<file path="src/rtl/line_arbiter_adaptor.sv">
// Arbitrates NPORTS cacheline requesters onto a single burst memory port,
// splitting each line into BEATS beats and reassembling read lines.
module line_arbiter_adaptor #(
    parameter int NPORTS    = 2,
    parameter int LINE_W    = 256,
    parameter int BURST_W   = 64,
    parameter int ADDR_W    = 32,
    parameter int PRIO_MODE = 0
) (
    input  logic                        clk,
    input  logic                        reset_n,
    input  logic [NPORTS-1:0]           req_read,
    input  logic [NPORTS-1:0]           req_write,
    input  logic [NPORTS*ADDR_W-1:0]    req_address,
    input  logic [NPORTS*LINE_W-1:0]    req_wdata,
    output logic [LINE_W-1:0]           req_rdata,
    output logic [NPORTS-1:0]           req_resp,
    output logic [ADDR_W-1:0]           address_o,
    output logic                        read_o,
    output logic                        write_o,
    output logic [BURST_W-1:0]          burst_o,
    input  logic [BURST_W-1:0]          burst_i,
    input  logic                        resp_i,
    output logic                        busy_o,
    output logic [$clog2(NPORTS)-1:0]   grant_o
);

    localparam int BEATS  = LINE_W / BURST_W;
    localparam int BEAT_W = (BEATS > 1) ? $clog2(BEATS) : 1;
    localparam int GNT_W  = $clog2(NPORTS);
    localparam int OFF_W  = $clog2(LINE_W / 8);

    generate
        if (NPORTS < 2 || NPORTS > 8 || (LINE_W % BURST_W) != 0 ||
            BEATS < 2 || (BEATS & (BEATS - 1)) != 0) begin : g_bad_cfg
            $error("line_arbiter_adaptor: unsupported NPORTS/LINE_W/BURST_W combination");
        end
    endgenerate

    typedef enum logic [1:0] {IDLE, XFER, RESP} state_t;

    state_t              state, state_nxt;
    logic [NPORTS-1:0]   req_any;
    logic [GNT_W-1:0]    sel, cand, grant_q, rr_ptr;
    logic                sel_vld;
    logic                op_write_q;
    logic [ADDR_W-1:0]   sel_addr, addr_q;
    logic [LINE_W-1:0]   wdata_q, rdata_q;
    logic [BEAT_W-1:0]   beat_q;
    logic                last_beat;

    assign req_any   = req_read | req_write;
    assign sel_addr  = req_address[sel*ADDR_W +: ADDR_W];
    assign last_beat = (state == XFER) && resp_i && (beat_q == BEAT_W'(BEATS - 1));

    // Search order starts at rr_ptr (round-robin) or port 0 (fixed priority).
    always_comb begin
        sel     = '0;
        sel_vld = 1'b0;
        cand    = '0;
        for (int i = 0; i < NPORTS; i++) begin
            if (PRIO_MODE == 1)
                cand = GNT_W'(i);
            else
                cand = GNT_W'((int'(rr_ptr) + i) % NPORTS);
            if (!sel_vld && req_any[cand]) begin
                sel_vld = 1'b1;
                sel     = cand;
            end
        end
    end

    always_ff @(posedge clk or negedge reset_n) begin
        if (!reset_n)
            state <= IDLE;
        else
            state <= state_nxt;
    end

    always_comb begin
        state_nxt = state;
        case (state)
            IDLE:    if (sel_vld) state_nxt = XFER;
            XFER:    if (last_beat) state_nxt = RESP;
            RESP:    state_nxt = IDLE;
            default: state_nxt = IDLE;
        endcase
    end

    always_ff @(posedge clk or negedge reset_n) begin
        if (!reset_n) begin
            grant_q    <= '0;
            op_write_q <= 1'b0;
            addr_q     <= '0;
            beat_q     <= '0;
            rr_ptr     <= '0;
            rdata_q    <= '0;
        end else begin
            case (state)
                IDLE: begin
                    if (sel_vld) begin
                        grant_q    <= sel;
                        op_write_q <= req_write[sel];
                        addr_q     <= {sel_addr[ADDR_W-1:OFF_W], {OFF_W{1'b0}}};
                        beat_q     <= '0;
                    end
                end
                XFER: begin
                    if (resp_i) begin
                        beat_q <= beat_q + BEAT_W'(1);
                        if (!op_write_q)
                            rdata_q[beat_q*BURST_W +: BURST_W] <= burst_i;
                        if (last_beat)
                            rr_ptr <= (grant_q == GNT_W'(NPORTS - 1)) ? '0 : grant_q + GNT_W'(1);
                    end
                end
                default: ;
            endcase
        end
    end

    // Write line is pure data; burst_o is gated so it needs no reset.
    always_ff @(posedge clk) begin
        if (state == IDLE && sel_vld)
            wdata_q <= req_wdata[sel*LINE_W +: LINE_W];
    end

    assign busy_o    = (state != IDLE);
    assign read_o    = (state == XFER) && !op_write_q;
    assign write_o   = (state == XFER) && op_write_q;
    assign address_o = addr_q;
    assign grant_o   = grant_q;
    assign burst_o   = write_o ? wdata_q[beat_q*BURST_W +: BURST_W] : '0;
    assign req_rdata = rdata_q;
    assign req_resp  = (state == RESP) ? (NPORTS'(1) << grant_q) : '0;

endmodule

</file>
<file path="config.mk">
export PLATFORM = ihp-sg13g2
export DESIGN_NAME = line_arbiter_adaptor
export DESIGN_NICKNAME = d
export VERILOG_FILES = /design/src/rtl/line_arbiter_adaptor.sv
export SDC_FILE = /design/constraint.sdc
export NUM_CORES = 1
export LEC_CHECK = 0
export BUFFER_PORTS_ARGS = -buffer_cell sg13g2_buf_4
export CORE_ASPECT_RATIO = 0.5
export CORE_MARGIN = 20
export CORE_UTILIZATION = 52
export CTS_BUF_LIST = sg13g2_buf_8
export CTS_CLUSTER_DIAMETER = 60
export DETAILED_ROUTE_END_ITERATION = 6
export HOLD_SLACK_MARGIN = 0.12
export PLACE_DENSITY = 0.82
export REMOVE_ABC_BUFFERS = 1
export SYNTH_ARGS = -nofsm -noshare
export SYNTH_HDL_FRONTEND = slang
export SYNTH_SLANG_ARGS = --single-unit
</file>
<file path="constraint.sdc">
create_clock -name clk -period 1.5 [get_ports clk]
set_clock_uncertainty 0.2 [all_clocks]
set_input_delay 0.225 -clock clk [delete_from_list [all_inputs] [get_ports clk]]
set_output_delay 0.225 -clock clk [all_outputs]
set_load 0.02 [all_outputs]
</file>
==> results of run 1 <==
[worst max-delay path, delay by kind of cell (launching register included)]
family / cells / cell delay (ns)
AND/OR/NAND/NOR: 1 / 0.24
multiplexers: 1 / 0.28
flip-flops: 1 / 0.26
buffers and inverters: 5 / 0.50
[repair_timing]
item                                    CTS  global route
hold endpoints to repair                587             2
setup buffers                            26            95
resized for setup                       111           302
pin swaps                                 2             7
hold buffers                            641             3
endpoints found under the setup margin  157           512
[kinds of logic after synthesis]
family                 Yosys count  synth area share
AOI/OAI and AO/OA                9           0.00190
buffers and inverters          131            0.0534
DFF                            546             0.561
muxes                          889             0.366
other                            2          0.000305
and+or+nand+nor                 88            0.0173
[where the power goes]
part	switching (µW)	total, µW	internal (µW)
sequential	5030	34700	29600
clock	5170	9970	4800
combinational	17500	39300	21800
total	27700	84000	56200
[cells in the final DEF, fill, tap and decap left out, types with 6 or more instances in the layout]
cell           netlist  layout
mux2_1             817     807
buf_4               44     967
buf_8               40     247
inv_1                5       6
buf_2               12      54
buf_1               14     123
tiehi                1     256
dlygate4sd3_1        0     641
antennanp            0      29
nor2b_2              1      63
mux2_2               8      18
mux4_1              64      64
dfrbpq_1           546     541
buf_16              16      90
[through the flow]
step / instance area, µm² / hold WS (ns)
2_1_floorplan: 47000 / 0.100
3_3_place_gp: 65400 / 0.102
3_5_place_dp: 65400 / 0.107
4_1_cts: 79300 / 0.120
5_1_grt: 83200 / 0.128
6_report: 83300 / 0.121
[final cells by class]
class | count | area (µm²)
tie cells | 261 | 1890
clock buffers | 97 | 2290
inverters | 5 | 39.9
fillers | 1426 | 5640
flip-flops and latches | 546 | 26800
multi-input cells | 986 | 18600
clock inverters | 3 | 21.8
diodes | 29 | 158
repair buffers | 2026 | 33500
[registers in the layout, summed over array words and instances (netlist names)]
register,cells
grant_o,1
state,2
beat_q,2
address_o,27
wdata_q,256
rr_ptr,1
req_rdata,256
op_write_q,1
[final timing paths]
| kind | start | endpoint | slack, ns | cells past startpoint |
|---|---|---|---|---|
| max | beat_q[0] | burst_o[11] | -0.62 | 7 |
| min | req_rdata[199] | req_rdata[199] | 0.12 | 1 |
| max reg2reg | state[0] | wdata_q[93] | -0.27 | 9 |
| min reg2reg | req_rdata[199] | req_rdata[199] | 0.12 | 1 |
| max in group asynchronous | reset_n | req_rdata[182] | 0 | 6 |
| min in group asynchronous | reset_n | req_rdata[137] | 0.28 | 2 |
[routing by layer]
layer	routed length (µm)	GRT usage	up-vias	share of wire
Metal1	-	-	10900	-
Metal2	119000	0.544	15800	0.42
Metal3	92700	0.237	4499	0.33
Metal4	67200	0.0324	370	0.24
Metal5	2410	0	-	0.0086
==> reports/qor.yml, run 1 <==
dr.pass1.iters: 5
drv_fanout: 1
core_area_um2: 88900
grt_pass1_wl_mm: 252
initial_utilization: 0.536
synth_cell_types: 29
cts.sinks: 546
synthFlopType: "dfrbpq_1"
drtIter0Drc: 5288
worstHoldPathType: "register to register"
synth_warnings: 1
area_growth_pct: 74.8
hpwlAfterDp_mm: 116
rows: 55
violations: "max-fanout violations, negative setup slack"
cp_max_fo: 6
detail-route-antenna-nets: 0
numCtsBuffers: 86
wl_per_cell_um: 71.1
place_ws_ns: -0.245
arrival_ns: 1.69
seq_area_frac_synth: 0.561
powerDensity_nw_per_um2: 1010
ir_drop_mv: 55.5
status: "finished with violations"
grtUsageTotal: 0.194
post-route-drc-count: 0
via_count: 31600
placed_cells: 3076
io_buffers: 989
clk_path_buf_depth: 3
dieArea_um2: 119000
setup-violations-final: 601
setup_tns_ns: -83.53
final_util: 0.937
fp.dieH_um: 254
worstSetupStartpointType: "register"
clk_pin_slew_ns: 0.05
setup_ws_ns: -0.617
endpoint_kind: "output port"
synth_area_leaders: "dfrbpq_1, mux2_1, mux4_1"
die_x_um: 468
yosys.area.top_type_share: 0.561
path_class: "register to output port"
maxCapViolCount: 0
clockRootBuffer: "buf_8"
ios: 1005
worst_pin_slew_ns: 0.288
stdcell_count: 3953
grt_overflow_total: 0
leakagePower_uw: 1.60
antenna_found_initial: 7
fmax_ghz: 0.472
cts_htree_levels: 4
slew-limit-headroom: 0.885
gp_congestion: 0.617
cts_tree: "built"
post-synth-top-count-cell: "mux2_1"
avgSynthCellArea_um2: 28.6
crit_chain: "buf_16 -> buf_16 -> buf_16 -> buf_4 -> mux4_1 -> nor2b_2 -> buf_8"
critical-path-max-stage-delay_ns: 0.28
nets: 4559
nWellTaps: 0
netlist_area_um2: 47600
finalHoldViolations: 0
cp.required_ns: 1.07
grt_pass1_vias: 25000
fin_crit_ns: 2.12
synth_seq_cells: 546
netlist_instances: 1665
power_uw: 84000
ys_top_cells_by_count: "mux2_1, dfrbpq_1, nor2b_1"
drv_slew: 0
routed_via_density: 7.98
synth_top_cell_by_area: "dfrbpq_1"
fin_crit_sh: 1.41
clk_latency_ns: 0.40
rsz0062_at_grt: "true"
crit_slowest_cell: "mux4_1"
layout-drive-gt1-share: 0.371
grt_max_degree: 17
path_common_cell: "buf_16"
wl_mm: 281
Note: power is estimated with default switching activity, not from simulation.
==> inputs of run 2 (changes only) <==
--- a/config.mk
+++ b/config.mk
@@ -6,7 +6,6 @@
 export NUM_CORES = 1
 export LEC_CHECK = 0
 export BUFFER_PORTS_ARGS = -buffer_cell sg13g2_buf_4
-export CORE_ASPECT_RATIO = 0.5
 export CORE_MARGIN = 20
 export CORE_UTILIZATION = 52
 export CTS_BUF_LIST = sg13g2_buf_8
==> reports/qor.yml, run 2 (same netlist as run 1, synthesis figures left out) <==
hpwlAfterDp_mm: 121  # was 116 mm
share_comb_of_total_power: 0.472  # was 0.468
drtIter0Drc: 4107  # was 5288
grt_max_degree: 17  # unchanged
setup-violations-final: 271  # was 601
fin_crit_ns: 1.94  # was 2.12 ns
ir_drop_mv: 11.9  # was 55.5 mV
io_buffers: 989  # unchanged
rows: 79  # was 55
leakagePower_uw: 1.71  # was 1.60 µW
core_area_um2: 90300  # was 88900 µm²
pwr-share-seq: 0.414  # was 0.413
powerDensity_nw_per_um2: 989  # was 1010 nW/µm²
violations: "max-fanout violations, negative setup slack"  # unchanged
nets: 4538  # was 4559
fillers: 1407  # was 1426
finalHoldViolations: 0  # unchanged
grt_pass1_wl_mm: 270  # was 252 mm
rsz0062_at_grt: "true"  # unchanged
grt_pass1_vias: 26400  # was 25000
wl_per_cell_um: 63.8  # was 71.1 µm
clk_pin_slew_ns: 0.04  # was 0.05 ns
drv_slew: 0  # unchanged
p_sw_frac: 0.312  # was 0.330
grt_overflow_total: 0  # unchanged
numCtsBuffers: 88  # was 86
detail-route-antenna-nets: 0  # unchanged
layout_common_cells: "buf_4, mux2_1, dlygate4sd3_1, dfrbpq_1, tiehi"  # unchanged
cts_htree_levels: 4  # unchanged
final_common_cell: "buf_4"  # unchanged
maxCapViolCount: 0  # unchanged
routed_via_density: 7.45  # was 7.98
power_switching_uw: 25800  # was 27700 µW
antenna_found_initial: 6  # was 7
initial_utilization: 0.528  # was 0.536
power_uw: 82700  # was 84000 µW
setup_ws_ns: -0.444  # was -0.617 ns
stdcell_count: 3915  # was 3953
worstHoldPathType: "register to register"  # unchanged
worst_pin_slew_ns: 0.300  # was 0.288 ns
clockRootBuffer: "buf_8"  # unchanged
arrival_ns: 1.52  # was 1.69 ns
power.internal_uw: 56800  # was 56200 µW
cp_max_fo: 7  # was 6
power.share.clock: 0.114  # was 0.119
ios: 1005  # unchanged
slew-limit-headroom: 0.880  # was 0.885
grtUsageTotal: 0.214  # was 0.194
crit_chain: "buf_8 -> buf_16 -> buf_8 -> buf_16 -> mux4_1 -> nor2b_2 -> buf_8"  # was buf_16 -> buf_16 -> buf_16 -> buf_4 -> mux4_1 -> nor2b_2 -> buf_8
cts_tree: "built"  # unchanged
path_class: "register to output port"  # unchanged
cts.sinks: 546  # unchanged
layout-drive-gt1-share: 0.384  # was 0.371
die_x_um: 343  # was 468 µm
nWellTaps: 0  # unchanged
cp.required_ns: 1.07  # about the same
via_count: 29200  # was 31600
placed_cells: 3074  # was 3076
fp.dieH_um: 343  # was 254 µm
fin_crit_sh: 1.30  # was 1.41
clk_latency_ns: 0.38  # was 0.40 ns
whs_ns: 0.121  # about the same
wl_mm: 250  # was 281 mm
crit_slowest_cell: "mux4_1"  # unchanged
dieArea_um2: 117000  # was 119000 µm²
path_common_cell: "buf_8"  # was buf_16
endpoint_kind: "output port"  # unchanged
post-route-drc-count: 0  # unchanged
critical-path-max-stage-delay_ns: 0.29  # was 0.28 ns
fmax_ghz: 0.514  # was 0.472 GHz
dr.pass1.iters: 5  # unchanged
clk_path_buf_depth: 3  # unchanged
gp_congestion: 0.687  # was 0.617
worstSetupStartpointType: "register"  # unchanged
drv_fanout: 1  # unchanged
status: "finished with violations"  # unchanged
area_growth_pct: 75.5  # was 74.8%
## run 2: changes by cell type in the layout (fill, tap and decap cells not counted), sizes merged
cell / delta
inv: +6
buf: -20
dlygate4sd3: -3
antennanp: -21
## run 2: cell type report
cell class                 count  area (µm²)  area share
antenna                        8        43.5    0.000521
tie                          261        1890      0.0227
timing repair buffer        2003       33900       0.405
clock inverter                 9        76.2    0.000911
sequential                   546       26800       0.320
inverter                       5        27.2    0.000325
clock buffer                  97        2290      0.0274
multi-input combinational    986       18700       0.223
## run 2: final timing paths
path	from	to	slack, ns	cells past startpoint
worst max-delay path	beat_q[0]	burst_o[62]	-0.44	7
worst min-delay path	req_rdata[25]	req_rdata[25]	0.12	1
worst max register to register	rr_ptr	wdata_q[123]	-0.18	9
worst min register to register	req_rdata[25]	req_rdata[25]	0.12	1
max in group asynchronous	reset_n	address_o[19]	0.28	5
min in group asynchronous	reset_n	req_rdata[189]	0.38	3
## run 2: power groups by stage
stage | registers, µW | logic (µW) | clock network, µW
after floorplan | 33800 | 15000 | 0
after global placement | 32400 | 26500 | 0
after detailed placement | 32800 | 27000 | 0
after CTS | 32600 | 30600 | 8510
after global routing | 34400 | 39400 | 9630
final | 34200 | 39000 | 9390
## run 2: metrics by stage
stage / utilization / TNS (ns) / cell area, µm² / setup slack [ns]
2_1_floorplan: - / -3845.94 / 47000 / -10.44
3_3_place_gp: 0.720 / -58.25 / 65000 / -0.278
3_5_place_dp: 0.720 / -81.75 / 65000 / -0.522
4_1_cts: 0.879 / -14.91 / 79300 / -0.275
5_1_grt: 0.926 / -54.97 / 83600 / -0.493
6_report: 0.926 / -29.26 / 83600 / -0.444
## run 2: routing by layer
metal / track usage / vias up / routed length (µm)
Metal5: 0.00279 / - / 3860
Metal1: - / 10800 / -
Metal2: 0.508 / 14700 / 103000
Metal3: 0.336 / 3370 / 103000
Metal4: 0.0292 / 257 / 39900
## run 2: worst max-delay path: cells and delay by family (launching register included)
family                 cells  cell delay [ns]
buffers and inverters      5             0.45
flip-flops                 1             0.20
multiplexers               1             0.29
AND/OR/NAND/NOR            1             0.19
## run 2: what timing repair did
action                                  CTS  global route
pin swaps                                 3             9
endpoints found under the setup margin  384           532
hold buffers                            639             0
resized for setup                       199           356
setup buffers                            23            71
endpoints found under the hold margin   605             0
==> inputs of run 3 (changes only) <==
--- a/config.mk
+++ b/config.mk
@@ -13,7 +13,6 @@
 export DETAILED_ROUTE_END_ITERATION = 6
 export HOLD_SLACK_MARGIN = 0.12
 export PLACE_DENSITY = 0.82
-export REMOVE_ABC_BUFFERS = 1
 export SYNTH_ARGS = -nofsm -noshare
 export SYNTH_HDL_FRONTEND = slang
 export SYNTH_SLANG_ARGS = --single-unit
==> reports/qor.yml, run 3 (same netlist as run 1, synthesis figures left out) <==
worstSetupStartpointType: "register"  # unchanged
numCtsBuffers: 90  # was 88
nWellTaps: 0  # unchanged
layout_common_cells: "buf_4, mux2_1, dlygate4sd3_1, dfrbpq_1, tiehi"  # unchanged
fin_crit_ns: 1.80  # was 1.94 ns
hold_depth: 1  # unchanged
clockRootBuffer: "buf_8"  # unchanged
routed_via_density: 7.05  # was 7.45
pwr-share-seq: 0.433  # was 0.414
gp_congestion: 0.670  # was 0.687
path_class: "register to output port"  # unchanged
setup_ws_ns: -0.298  # was -0.444 ns
stdcell_count: 3863  # was 3915
cp_max_fo: 8  # was 7
critical-path-max-stage-delay_ns: 0.24  # was 0.29 ns
worstHoldStart: "wdata_q[138]"  # was req_rdata[25]
slew-limit-headroom: 0.876  # was 0.880
setup_tns_ns: -22.83  # was -29.26 ns
power_switching_uw: 23600  # was 25800 µW
power_uw: 77900  # was 82700 µW
hpwlAfterDp_mm: 125  # was 121 mm
clk_latency_ns: 0.36  # was 0.38 ns
rsz0062_at_grt: "true"  # unchanged
leakagePower_uw: 1.79  # was 1.71 µW
core_area_um2: 90300  # unchanged
initial_utilization: 0.528  # unchanged
setup-violations-final: 328  # was 271
drtIter0Drc: 3706  # was 4107
cts_htree_levels: 4  # unchanged
layout-drive-gt1-share: 0.374  # was 0.384
grt_max_degree: 17  # unchanged
io_buffers: 989  # unchanged
powerDensity_nw_per_um2: 970  # was 989 nW/µm²
crit_chain: "buf_16 -> buf_4 -> mux4_1 -> nor2b_2 -> buf_4"  # was buf_8 -> buf_16 -> buf_8 -> buf_16 -> mux4_1 -> nor2b_2 -> buf_8
p_sw_frac: 0.303  # was 0.312
status: "finished with violations"  # unchanged
grt_overflow_total: 0  # unchanged
finalHoldViolations: 0  # unchanged
detail-route-antenna-nets: 0  # unchanged
antenna_found_initial: 1  # was 6
path_common_cell: "buf_4"  # was buf_8
area_growth_pct: 68.6  # was 75.5%
maxCapViolCount: 0  # unchanged
fmax_ghz: 0.556  # was 0.514 GHz
wl_per_cell_um: 56.7  # was 63.8 µm
die_x_um: 343  # unchanged
post-route-drc-count: 0  # unchanged
endpoint_kind: "output port"  # unchanged
r2r-start: "rr_ptr"  # unchanged
worstHoldPathType: "register to register"  # unchanged
crit_slowest_cell: "mux4_1"  # unchanged
cp.required_ns: 1.07  # about the same
cts.sinks: 546  # unchanged
arrival_ns: 1.37  # was 1.52 ns
final_common_cell: "buf_4"  # unchanged
wl_mm: 219  # was 250 mm
clk_path_buf_depth: 3  # unchanged
grt_pass1_vias: 26000  # was 26400
worst_pin_slew_ns: 0.311  # was 0.300 ns
reg2reg_depth: 9  # unchanged
power.share.clock: 0.120  # was 0.114
via_count: 27200  # was 29200
dieArea_um2: 117000  # unchanged
r2r_slack_ns: -0.13  # was -0.18 ns
clk_pin_slew_ns: 0.03  # was 0.04 ns
power.internal_uw: 54300  # was 56800 µW
share_comb_of_total_power: 0.447  # was 0.472
drv_fanout: 1  # unchanged
antennaDiodeCount: 0  # was 8
fin_crit_sh: 1.20  # was 1.30
placed_cells: 3076  # was 3074
timing.rr.end: "wdata_q[131]"  # was wdata_q[123]
dr.pass1.iters: 5  # unchanged
fp.dieH_um: 343  # unchanged
fillers: 1795  # was 1407
ir_drop_mv: 18.1  # was 11.9 mV
ios: 1005  # unchanged
cts_tree: "built"  # unchanged
hold_path_end: "wdata_q[138]"  # was req_rdata[25]
drv_slew: 0  # unchanged
place_ws_ns: -0.437  # was -0.522 ns
violations: "max-fanout violations, negative setup slack"  # unchanged
grt_pass1_wl_mm: 273  # was 270 mm
rows: 79  # unchanged
grtUsageTotal: 0.218  # was 0.214
nets: 4491  # was 4538
run 3: repair_timing:
item	4_1_cts	5_1_grt
hold buffers	640	0
setup endpoints to repair	301	531
pin swaps	2	3
gates resized for setup	152	151
hold endpoints to repair	596	0
setup buffers	12	29
run 3: worst max path at each step:
stage | slack, ns | start | to
global route | -0.38 | beat_q[0] | burst_o[26]
global placement | -0.18 | req_read[0] | wdata_q[151]
finish | -0.30 | beat_q[0] | burst_o[26]
detailed placement | -0.44 | req_read[0] | wdata_q[213]
CTS | -0.24 | beat_q[0] | burst_o[3]
floorplan | 0.13 | beat_q[0] | burst_o[36]
run 3: power by group through the flow:
stage,sequential [µW],combinational [µW],clock [µW]
global placement,32400,27000,0
global route,34000,35500,9670
finish,33700,34800,9360
detailed placement,32800,27400,0
CTS,32600,30600,8710
floorplan,33600,13800,0
run 3: layout make-up:
class / instances / area, µm² / area share
clock buffer: 100 / 2360 / 0.0294
multi-input combinational: 986 / 18600 / 0.232
tie: 261 / 1890 / 0.0236
sequential: 546 / 26800 / 0.333
timing repair buffer: 1954 / 30500 / 0.380
inverter: 5 / 39.9 / 0.000497
clock inverter: 11 / 94.3 / 0.00117
run 3: metrics by stage:
step	util	hold slack (ns)	cell area, µm²
final	0.889	0.119	80300
after global routing	0.889	0.129	80300
after CTS	0.878	0.120	79300
after detailed placement	0.722	0.111	65200
after global placement	0.721	0.108	65100
after floorplan	-	0.0985	49500
run 3: worst max-delay path, delay by kind of cell (launching register included):
family	cells	cell delay, ns
buffers and inverters	3	0.38
multiplexers	1	0.24
flip-flops	1	0.22
AND/OR/NAND/NOR	1	0.17
run 3: layer usage:
metal,vias to the layer above,track usage,wire (µm)
Metal1,10700,-,-
Metal2,13900,0.540,102000
Metal3,2516,0.314,87300
Metal4,63,0.0484,29000
Metal5,-,0,449
